File: config.mk
export PLATFORM = asap7
export DESIGN_NAME = srt2_div_ctrl_flat
export DESIGN_NICKNAME = d
export VERILOG_FILES = /design/src/rtl/srt2_div_ctrl_if.sv /design/src/rtl/srt2_div_ctrl.sv /design/src/flat_wrapper.sv
export SDC_FILE = /design/constraint.sdc
export NUM_CORES = 1
export LEC_CHECK = 0
export ABC_AREA = 0
export BUFFER_PORTS_ARGS = -buffer_cell BUFx3_ASAP7_75t_R
export CAP_MARGIN = 0
export CORE_MARGIN = 2
export CORE_UTILIZATION = 52
export CORNER = WC
export DETAILED_ROUTE_END_ITERATION = 7
export PLACE_DENSITY_LB_ADDON = 0.15
export SETUP_SLACK_MARGIN = 40.0
export SKIP_LAST_GASP = 1
export SLEW_MARGIN = 20
export SYNTH_ARGS = -nofsm -noshare
export SYNTH_HDL_FRONTEND = slang
export SYNTH_SLANG_ARGS = --single-unit
File: constraint.sdc
# times in ps, capacitances in fF
create_clock -name clk -period 400 [get_ports clk]
set_input_delay 0 -clock clk [delete_from_list [all_inputs] [get_ports clk]]
set_output_delay 0 -clock clk [all_outputs]
set_load 1 [all_outputs]
File: src/rtl/srt2_div_ctrl_if.sv
// Handshake and datapath-control bundle between the SRT radix-2 divider
// datapath (master side: status into the sequencer) and the sequencer.
interface srt2_div_ctrl_if;
  // Requests and datapath status toward the sequencer
  logic       start;
  logic       b_msb;
  logic       b_zero;
  logic [2:0] p_top;
  logic       p_sign;
  // Register controls back to the datapath
  logic       ld_all;
  logic       b_lshift;
  logic       pq_lshift;
  logic       q_shin;
  logic       qp_lshift;
  logic       qp_shin;
  logic       qp_cup;
  logic       add_en;
  logic       add_op;
  logic       q_conv;
  logic       p_rshift;
  logic       busy;
  logic       done;
  logic       err;
  logic [2:0] k_out;

  modport master (
    output start, b_msb, b_zero, p_top, p_sign,
    input  ld_all, b_lshift, pq_lshift, q_shin, qp_lshift, qp_shin, qp_cup,
           add_en, add_op, q_conv, p_rshift, busy, done, err, k_out
  );

  modport slave (
    input  start, b_msb, b_zero, p_top, p_sign,
    output ld_all, b_lshift, pq_lshift, q_shin, qp_lshift, qp_shin, qp_cup,
           add_en, add_op, q_conv, p_rshift, busy, done, err, k_out
  );
endinterface

File: src/rtl/srt2_div_ctrl.sv
// Control sequencer for the 8-bit SRT radix-2 divider: normalizes the divisor,
// selects 8 quotient digits from the top partial-remainder bits, applies the
// final sign correction, converts Q - Q' and denormalizes the remainder.
module srt2_div_ctrl (
  input  logic           clk,
  input  logic           rst_b,
  srt2_div_ctrl_if.slave bus
);

  typedef enum logic [2:0] {
    S_IDLE   = 3'd0,
    S_LOAD   = 3'd1,
    S_NORM   = 3'd2,
    S_ITER   = 3'd3,
    S_CORR   = 3'd4,
    S_CONV   = 3'd5,
    S_DENORM = 3'd6,
    S_DONE   = 3'd7
  } state_t;

  state_t     state_q, state_d;
  logic [2:0] cnt_q, cnt_d;
  logic [2:0] k_q, k_d;
  logic       err_q, err_d;

  logic ld_all, b_lshift, pq_lshift, q_shin, qp_lshift, qp_shin, qp_cup;
  logic add_en, add_op, q_conv, p_rshift;

  // State, digit counter, normalization count and error flag registers
  always_ff @(posedge clk or negedge rst_b) begin
    if (!rst_b) begin
      state_q <= S_IDLE;
      cnt_q   <= 3'd0;
      k_q     <= 3'd0;
      err_q   <= 1'b0;
    end else begin
      state_q <= state_d;
      cnt_q   <= cnt_d;
      k_q     <= k_d;
      err_q   <= err_d;
    end
  end

  // Next-state logic and combinational datapath controls
  always_comb begin
    state_d   = state_q;
    cnt_d     = cnt_q;
    k_d       = k_q;
    err_d     = err_q;
    ld_all    = 1'b0;
    b_lshift  = 1'b0;
    pq_lshift = 1'b0;
    q_shin    = 1'b0;
    qp_lshift = 1'b0;
    qp_shin   = 1'b0;
    qp_cup    = 1'b0;
    add_en    = 1'b0;
    add_op    = 1'b0;
    q_conv    = 1'b0;
    p_rshift  = 1'b0;
    case (state_q)
      S_IDLE: begin
        if (bus.start) begin
          state_d = S_LOAD;
          err_d   = 1'b0;
        end else begin
          state_d = S_IDLE;
        end
      end
      S_LOAD: begin
        ld_all  = 1'b1;
        cnt_d   = 3'd0;
        k_d     = 3'd0;
        state_d = S_NORM;
      end
      S_NORM: begin
        // A zero divisor never normalizes, so it must be caught before shifting
        if (bus.b_zero) begin
          err_d   = 1'b1;
          state_d = S_DONE;
        end else if (!bus.b_msb) begin
          b_lshift  = 1'b1;
          pq_lshift = 1'b1;
          q_shin    = 1'b0;
          k_d       = k_q + 3'd1;
        end else begin
          state_d = S_ITER;
        end
      end
      S_ITER: begin
        pq_lshift = 1'b1;
        qp_lshift = 1'b1;
        // Digit selection on the three bits that land in P[8:6] after the shift
        case (bus.p_top)
          3'b001, 3'b010, 3'b011: begin
            q_shin = 1'b1;
            add_en = 1'b1;
            add_op = 1'b1;
          end
          3'b100, 3'b101, 3'b110: begin
            qp_shin = 1'b1;
            add_en  = 1'b1;
            add_op  = 1'b0;
          end
          default: begin
            q_shin  = 1'b0;
            qp_shin = 1'b0;
          end
        endcase
        cnt_d = cnt_q + 3'd1;
        if (cnt_q == 3'd7) begin
          state_d = S_CORR;
        end else begin
          state_d = S_ITER;
        end
      end
      S_CORR: begin
        // Negative remainder: add B back and bump Q' so Q - Q' drops by one
        if (bus.p_sign) begin
          add_en = 1'b1;
          add_op = 1'b0;
          qp_cup = 1'b1;
        end else begin
          add_en = 1'b0;
        end
        state_d = S_CONV;
      end
      S_CONV: begin
        q_conv  = 1'b1;
        state_d = S_DENORM;
      end
      S_DENORM: begin
        if (k_q != 3'd0) begin
          p_rshift = 1'b1;
          k_d      = k_q - 3'd1;
        end else begin
          state_d = S_DONE;
        end
      end
      S_DONE: begin
        state_d = S_IDLE;
      end
      default: begin
        state_d = S_IDLE;
      end
    endcase
  end

  assign bus.ld_all    = ld_all;
  assign bus.b_lshift  = b_lshift;
  assign bus.pq_lshift = pq_lshift;
  assign bus.q_shin    = q_shin;
  assign bus.qp_lshift = qp_lshift;
  assign bus.qp_shin   = qp_shin;
  assign bus.qp_cup    = qp_cup;
  assign bus.add_en    = add_en;
  assign bus.add_op    = add_op;
  assign bus.q_conv    = q_conv;
  assign bus.p_rshift  = p_rshift;
  assign bus.busy      = (state_q != S_IDLE);
  assign bus.done      = (state_q == S_DONE);
  assign bus.err       = err_q;
  assign bus.k_out     = k_q;

endmodule

File: src/flat_wrapper.sv
// flat-port wrapper written by rule: the top's interface ports become plain ports
module srt2_div_ctrl_flat 
  (clk, rst_b, bus_start, bus_b_msb, bus_b_zero, bus_p_top, bus_p_sign, bus_ld_all, bus_b_lshift, bus_pq_lshift, bus_q_shin, bus_qp_lshift, bus_qp_shin, bus_qp_cup, bus_add_en, bus_add_op, bus_q_conv, bus_p_rshift, bus_busy, bus_done, bus_err, bus_k_out);
  srt2_div_ctrl_if bus_i ();
  input  logic clk;
  input  logic rst_b;
  input wire logic [$bits(bus_i.start)-1:0] bus_start;
  input wire logic [$bits(bus_i.b_msb)-1:0] bus_b_msb;
  input wire logic [$bits(bus_i.b_zero)-1:0] bus_b_zero;
  input wire logic [$bits(bus_i.p_top)-1:0] bus_p_top;
  input wire logic [$bits(bus_i.p_sign)-1:0] bus_p_sign;
  output wire logic [$bits(bus_i.ld_all)-1:0] bus_ld_all;
  output wire logic [$bits(bus_i.b_lshift)-1:0] bus_b_lshift;
  output wire logic [$bits(bus_i.pq_lshift)-1:0] bus_pq_lshift;
  output wire logic [$bits(bus_i.q_shin)-1:0] bus_q_shin;
  output wire logic [$bits(bus_i.qp_lshift)-1:0] bus_qp_lshift;
  output wire logic [$bits(bus_i.qp_shin)-1:0] bus_qp_shin;
  output wire logic [$bits(bus_i.qp_cup)-1:0] bus_qp_cup;
  output wire logic [$bits(bus_i.add_en)-1:0] bus_add_en;
  output wire logic [$bits(bus_i.add_op)-1:0] bus_add_op;
  output wire logic [$bits(bus_i.q_conv)-1:0] bus_q_conv;
  output wire logic [$bits(bus_i.p_rshift)-1:0] bus_p_rshift;
  output wire logic [$bits(bus_i.busy)-1:0] bus_busy;
  output wire logic [$bits(bus_i.done)-1:0] bus_done;
  output wire logic [$bits(bus_i.err)-1:0] bus_err;
  output wire logic [$bits(bus_i.k_out)-1:0] bus_k_out;
  assign bus_i.start = bus_start;
  assign bus_i.b_msb = bus_b_msb;
  assign bus_i.b_zero = bus_b_zero;
  assign bus_i.p_top = bus_p_top;
  assign bus_i.p_sign = bus_p_sign;
  assign bus_ld_all = bus_i.ld_all;
  assign bus_b_lshift = bus_i.b_lshift;
  assign bus_pq_lshift = bus_i.pq_lshift;
  assign bus_q_shin = bus_i.q_shin;
  assign bus_qp_lshift = bus_i.qp_lshift;
  assign bus_qp_shin = bus_i.qp_shin;
  assign bus_qp_cup = bus_i.qp_cup;
  assign bus_add_en = bus_i.add_en;
  assign bus_add_op = bus_i.add_op;
  assign bus_q_conv = bus_i.q_conv;
  assign bus_p_rshift = bus_i.p_rshift;
  assign bus_busy = bus_i.busy;
  assign bus_done = bus_i.done;
  assign bus_err = bus_i.err;
  assign bus_k_out = bus_i.k_out;
  srt2_div_ctrl u_core (.clk(clk), .rst_b(rst_b), .bus(bus_i));
endmodule
After elaboration in Yosys (flattened, before gate mapping)
Index checks and enable logic that the tools add are counted.

Register bits after elaboration: 10. Bits of input ports: 9. Output and inout bits: 17. Logic and storage cells: 71.

Add/subtract/negate cells: 3. Eq/ne operators: 21. Multiplexer cells: 31. Reductions and logical operators: 12.

Operators with widths (number): $eq 3x3->1 const B (8); $pmux 3 s8 (1); $mux 3 (7); $mux 1 (18); $eq 3x2->1 const B (4); $ne 2x2->1 const B (5); $pmux 3 s3 (1); $reduce_bool 3->1 (3); $add 3x1->3 const B (2); $eq 3x1->1 const B (2); $pmux 1 s2 (3); $pmux 3 s2 (1); $reduce_or 3->1 (2); $reduce_or 6->1 (1); $reduce_and 4->1 (1); $reduce_bool 2->1 (2); $logic_not 3->1 (1); $ne 3x3->1 const B (1); $reduce_and 3->1 (1); $sub 3x1->3 const B (1); $ne 2x1->1 const B (1); $reduce_and 2->1 (1).

Logic depth before layout (Yosys ltp)
Gate-level depths: netlist (run 1).

Depth after elaboration: 4. Gate-level depth with buffers: 6. Mapped depth without buffers: 5.

Least setup slack after synthesis (run 1)
No wires, ideal clock.

Path kind: register -> register. Start point: register u_core.k_q[0] (netlist: u_core.bus.k_out[0]). End point: register u_core.state_q[0]. Setup time: 32.5 ps. Data arrival time: 336.5 ps. Required time: 367.5 ps. Slack: 31.1 ps. Cell stages (with the launch flop): 6. Path buffers: 1. Period minus slack after synthesis: 368.9 ps. Path through: DFFASRHQNx1 -> AND3x2 -> AOI211x1 -> NAND2x1 -> OA211x2 -> BUFx6f.

Word-level cells in the longest chain between the ends: 3.

Ends and longest elaborated chain: start: declaration (line srt2_div_ctrl.sv:23) `logic [2:0] k_q, k_d;`; start signal: assignment (line srt2_div_ctrl.sv:39) `k_q <= k_d;`; $reduce_bool 3->1 (line srt2_div_ctrl.sv:133) `if (k_q != 3'd0) begin`; $ne 2x2->1 (no line); $reduce_and 2->1 (no line); end signal: assignment (line srt2_div_ctrl.sv:37) `state_q <= state_d;`; end: declaration (line srt2_div_ctrl.sv:21) `state_t state_q, state_d;`.

Every way passes these cells. A chain may end at the register's enable or synchronous reset.

Worst setup path after layout (run 1)
Start point: register u_core.state_q[2]. End point: register u_core.k_q[1] (netlist: u_core.bus.k_out[1]).

Word-level cells in the longest chain between the ends: 3.

Ends and longest elaborated chain: $eq 3x3->1 (tied with other cells) (line srt2_div_ctrl.sv:61) `case (state_q)`; $ne 2x1->1 (no line) (tied with other cells); $reduce_and 4->1 (no line).

Parallel ways exist; a longest one is shown, timed or not.

==> results of run 1 <==
[repair_timing]
action / CTS / global route
setup endpoints to repair: 6 / 7
pin swaps: 0 / 6
hold buffers: 5 / 0
setup buffers: 7 / 7
resized for setup: 3 / 1
hold endpoints to repair: 11 / 0
[worst min-delay path by stage]
stage               depth (start not counted)              end
finish                                      4  u_core.cnt_q[2]
global route                                4  u_core.cnt_q[2]
CTS                                         4  u_core.cnt_q[2]
detailed placement                          1  u_core.cnt_q[2]
global placement                            1  u_core.cnt_q[2]
floorplan                                   0   u_core.bus.err
[per-stage QoR]
stage	hold WS, ps	utilization, %	setup slack (ps)	cells	power (mW)
2_1_floorplan	-28.2	-	31.1	101	0.162
5_1_grt	2.64	83.6	37.1	180	0.245
3_5_place_dp	-0.413	74.3	41.0	157	0.192
4_1_cts	4.76	80.8	36.7	173	0.224
3_3_place_gp	-0.419	74.3	47.7	157	0.190
6_report	4.29	83.6	41.4	180	0.236
[cells in the mapped netlist, drive strengths merged]
library cell	n
AO221	1
AO21	1
TIEHI	1
AOI211	3
DFFASRHQN	10
BUF	7
AOI21	5
NOR2	5
NAND2	7
AND2	4
AND5	1
AND4	2
OR3	9
INV	14
AND3	6
AO33	1
OA211	7
OA21	3
OAI22	3
XOR2	1
OA22	1
[logic make-up (layout without fill, tap and decap cells)]
family                 count (synthesis)  after routing  share of synthesized area (%)
other                                  1             10                          0.379
AO/OA/AOI/OAI                         25             25                           27.7
AND/OR/NAND/NOR                       34             34                           26.4
flip-flops                            10             10                           32.9
buffers and inverters                 21             68                           11.3
XOR/XNOR                               1              1                           1.39
[routing by layer]
metal | vias up | wire (microns)
M6 | 0 | 0
M4 | 17 | 43
M7 | - | 0
M3 | 76 | 140
M5 | 0 | 13
M2 | 565 | 91
M1 | 421 | -
[cell type report]
cell class                      instances  share of cell area [%]
Inverter                               14                    4.26
Tie cell                               10                    2.61
Multi-Input combinational cell         60                    38.3
Clock buffer                            4                    2.35
Tap cell                               32                    5.57
Sequential cell                        10                    22.6
Timing Repair Buffer                   50                    24.3
[power groups by stage]
| stage | Combinational, mW | Clock [mW] | Sequential (mW) |
|---|---|---|---|
| detailed placement | 0.136 | 0 | 0.0562 |
| floorplan | 0.107 | 0 | 0.0549 |
| global route | 0.172 | 0.0222 | 0.0507 |
| finish | 0.165 | 0.0209 | 0.0499 |
| global placement | 0.134 | 0 | 0.0556 |
| CTS | 0.152 | 0.0209 | 0.0509 |
[sequential cells by signal, indices dropped and copies added (netlist names)]
signal and count:
u_core.bus.err 1, u_core.state_q 3, u_core.bus.k_out 3, u_core.cnt_q 3
[worst min-delay path: cells and delay by family]
kind | cells | cell delay, ps
buf+inv | 4 | 109
==> run_results.csv, run 1 <==
group,metric,value,unit
run_status,status,"completed",
global_route,grt_use_m3,8.95,%
sta,min_period,359,ps
routing,wl_per_cell,1.61,microns
routing,drt_iter0_markers,14,
global_route,grtUsagem2,8.39,%
floorplanning,top_level_ports,26,
worst_setup_path,required,426,ps
placed_design,dp_hpwl,213,microns
cts,ctsRootBufferMaster,"BUFx2",
min_path,hp-class,"in2async",
floorplanning,start_util,57.5,%
power,combPwrFrac,70.0,%
routing,drt-pass1-iter-count,3,
worst_setup_path,crit_path_end_kind,"flip-flop",
cts,htree_levels,1,
worst_setup_path,cp-startpoint,"u_core.state_q[2]",
floorplanning,dieWidth,8.71,microns
routing,wirelength,289,microns
worst_setup_path,critPathLaunchType,"flip-flop",
worst_setup_path,crit_buf_inv,1,
synth,synthDistinctLibCells,26,
worst_setup_path,r2r-end,"u_core.bus.k_out[1]",
cts,cts_tree,"done",
sta,maxSlewViolCount,0,
power,p_leak,190,nW
cts,clk_pin_slew_worst_paths,33,ps
synth,synth_top_area_cell,"DFFASRHQNx1",
floorplanning,die_area,75.8,sq um
placed_design,routabilityCongestion,0.503,
routing,num_vias,1079,
global_route,top_usage_layer,"M3",
sta,period_share,89.6,%
finish,area_growth,45.4,%
finish,multi_input_area,6.42,sq um
placed_design,io_buffers,25,
routing,via_per_inst,5.99,
power,switchingPower,96.3,uW
worst_setup_path,cp_slowest_stage_delay,118,ps
worst_setup_path,regToRegSetupSlack,41,ps
power,ir_worst_vdd,0.00666,V
synth,synth-warning-count,1,
routing,drc_errors,0,
cts,ctsLongestPathBuffers,2,
flow_run,maxCapViolations,0,
worst_setup_path,cp_max_fo,3,
finish,final_area,16.8,sq um
sta,worst_pin_slew,96.2,ps
global_route,grt_start_max_net_pins,11,
sta,rsz0062_at_grt,"true",
synth,synth_top_area_share,32.9,%
sta,relSlewSlack,69.9,%
placed_design,postPlaceCellArea,14.9,sq um
floorplanning,core_area,20.1,sq um
worst_setup_path,r2r_start,"u_core.state_q[2]",
power,switching_share,40.8,%
worst_setup_path,path_class,"reg2reg",
sta,skew,4.40,ps
global_route,grt_pass1_wl,449,microns
global_route,grtUsagem4,3.03,%
synth,synthTopCellsByArea,"DFFASRHQNx1 33%, OA211x2 7.1%, OR3x1 6.8%",
power,p_per_area,14100,nW/um^2
finish,drive_gt1_share,52.0,%
routing,ant_nets,0,
worst_setup_path,reg2regPathDepth,5,
synth,synthCells,92,
worst_setup_path,crit_cells,5,
worst_setup_path,cp_cell_sequence,"BUFx3 -> XOR2x2 -> OR3x1 -> OA211x2 -> OAI22x1",
global_route,first_global_vias,964,
synth,synth-seq-cells,10,
finish,regArea,3.79,sq um
finish,antenna_cells,0,
cts,cts_inserted_buffers,3,
worst_setup_path,crit_path_end,"u_core.bus.k_out[1]",
finish,fillCellCount,105,
cts,clock_latency,58,ps
power,p_seq_share,21.2,%
power,pwr-share-clk,8.8,%
floorplanning,die_h,8.71,microns
sta,setup_tns,0,ps
cts,clock_sinks,10,
global_route,grt_use_total,4.58,%
floorplanning,std_cell_rows,16,
finish,nets,158,
global_route,grt_overflow,0,
synth,ys_seq_area_share,32.9,%
finish,mostFrequentLayoutCell,"BUFx3",
synth,syn_area,11.5,sq um
synth,syn_area_per_cell,0.125,sq um
worst_setup_path,cp_slowest_cell,"DFFASRHQNx1",
power,internal-power,139,uW
sta,hold_viol_final,0,
finish,mostFrequentLayoutCells,"30 x BUFx3, 23 x BUFx2, 10 x INVx1, 10 x DFFASRHQNx1, 10 x TIEHIx1",
sta,fmax,2790,MHz
sta,setup_violations,0,
worst_setup_path,crit_family,"flip-flops",
worst_setup_path,critPathArrivalTime,385,ps
Power figures use the tool's default switching activity.
==> run 2: changes to the inputs <==
- RECOVER_POWER: unset -> 50
==> run 2 against run 1 <==
  * Routed wire length shrank 0.35%
  * Design area shrank 0.52%
  * Clock power is essentially flat
  * Total power shrank 0.91%
  * Critical path type unchanged
  * Largest power group unchanged
  * Highest routed layer unchanged
==> run_results.csv, run 2 (synthesis results as in run 1) <==
group,metric,value,unit
run_status,status,"completed",
floorplanning,std_cell_rows,16,
routing,drt-pass1-iter-count,2,
flow_run,maxCapViolations,0,
cts,cts_tree,"done",
cts,htree_levels,1,
routing,wl_per_cell,1.60,microns
worst_setup_path,critPathArrivalTime,385,ps
power,ir_worst_vdd,0.00656,V
worst_setup_path,crit_path_end_kind,"flip-flop",
routing,num_vias,1078,
placed_design,dpl_worst_slack,41.0,ps
placed_design,dp_hpwl,213,microns
sta,fmax,2780,MHz
worst_setup_path,cp_max_fo,3,
worst_setup_path,crit_buf_inv,1,
finish,fillCellCount,107,
sta,setup_violations,0,
sta,final.setup.worst_slack,40.9,ps
floorplanning,core_area,20.1,sq um
power,p_per_area,14000,nW/um^2
sta,period_share,89.8,%
cts,clock_latency,59,ps
sta,holdWs,4.97,ps
floorplanning,top_level_ports,26,
routing,drc_errors,0,
finish,area_growth,44.6,%
finish,mostFrequentLayoutCells,"29 x BUFx2, 24 x BUFx3, 10 x INVx1, 10 x DFFASRHQNx1, 10 x TIEHIx1",
finish,drive_gt1_share,52.0,%
routing,wirelength,288,microns
cts,ctsLongestPathBuffers,2,
worst_setup_path,required,426,ps
floorplanning,start_util,57.5,%
finish,layoutNonFillerInstCount,180,
sta,hold_viol_final,0,
sta,relSlewSlack,70.0,%
finish,nets,158,
power,p_leak,187,nW
worst_setup_path,path_class,"reg2reg",
placed_design,io_buffers,25,
sta,setup_tns,0,ps
placed_design,routabilityCongestion,0.503,
worst_setup_path,cp_slowest_cell,"DFFASRHQNx1",
min_path,hp-class,"in2async",
worst_setup_path,crit_family,"flip-flops",
power,totalPowerFinal,234,uW
global_route,grt_start_max_net_pins,11,
global_route,grt_use_total,4.58,%
worst_setup_path,cp_cell_sequence,"BUFx3 -> XOR2x2 -> OR3x1 -> OA211x2 -> OAI22x1",
cts,clock_sinks,10,
worst_setup_path,critPathLaunchType,"flip-flop",
cts,ctsRootBufferMaster,"BUFx2",
finish,antenna_cells,0,
worst_setup_path,cp_slowest_stage_delay,118,ps
global_route,grt_pass1_wl,449,microns
finish,mostFrequentLayoutCell,"BUFx2",
sta,min_period,359,ps
global_route,grt_overflow,0,
cts,clk_pin_slew_worst_paths,34,ps
sta,rsz0062_at_grt,"true",
routing,via_per_inst,5.99,
sta,maxSlewViolCount,0,
floorplanning,dieWidth,8.71,microns
routing,ant_nets,0,
global_route,first_global_vias,964,
sta,worst_pin_slew,95.9,ps
floorplanning,die_h,8.71,microns
routing,drt_iter0_markers,14,
sta,skew,4.63,ps
worst_setup_path,regToRegSetupSlack,41,ps
cts,cts_inserted_buffers,3,
floorplanning,die_area,75.8,sq um
placed_design,dpl.cell_count,157,
[run 2: stage by stage]
step           util (%)  cell area (sq um)
4_1_cts            80.8               16.2
3_5_place_dp       74.3               14.9
3_3_place_gp       74.3               14.9
5_1_grt            83.1               16.7
2_1_floorplan         -               11.9
6_report           83.1               16.7
[run 2: what timing repair did]
| item | in CTS | in global routing |
|---|---|---|
| gates resized for setup | 3 | 1 |
| setup buffers | 7 | 7 |
| hold endpoints to repair | 11 | 0 |
| hold buffers | 5 | 0 |
| gates cloned | 0 | 0 |
| pin swaps | 0 | 6 |
| setup endpoints to repair | 6 | 7 |
[run 2: final cells by class]
type | count | area [sq um] | share of cell area, %
tap | 32 | 0.933 | 5.59
tie | 10 | 0.437 | 2.62
clock buffer | 4 | 0.394 | 2.36
multi-input combinational | 60 | 6.42 | 38.5
sequential | 10 | 3.79 | 22.7
inverter | 14 | 0.714 | 4.28
timing repair buffer | 50 | 3.99 | 24.0
[run 2: power by group]
part           leakage, nW  total (mW)  internal, mW  switching, mW
logic                  156       0.163        0.0853         0.0775
clock network         6.13      0.0209        0.0125        0.00840
registers             24.5      0.0499        0.0396         0.0103
total                  187       0.234         0.137         0.0962
[run 2: worst min-delay path: stages]
cell	delay, ps
BUFx2	19
BUFx2	23
BUFx2	23
BUFx2	46
[run 2: path summary, 6_finish.rpt]
kind                                    from                   to  depth (start not counted)
max                        u_core.state_q[2]  u_core.bus.k_out[1]                          5
min                                    rst_b      u_core.cnt_q[2]                          4
max reg2reg                u_core.state_q[2]  u_core.bus.k_out[1]                          5
min reg2reg                  u_core.cnt_q[2]      u_core.cnt_q[2]                          1
max in group asynchronous              rst_b       u_core.bus.err                          4
min in group clk                  bus_b_zero    u_core.state_q[2]                          3
[run 2: per-layer routing]
layer  part of all wire [%]  vias to the layer above  GRT usage (%)  routed length (microns)
M2                       31                      548           8.39                       90
M4                       16                       17           3.03                       45
M5                      4.5                        0           2.05                       13
M6                        0                        0              0                        0
M1                        -                      421              -                        -
M3                       48                       92           8.95                      139
M7                        0                        -              0                        0
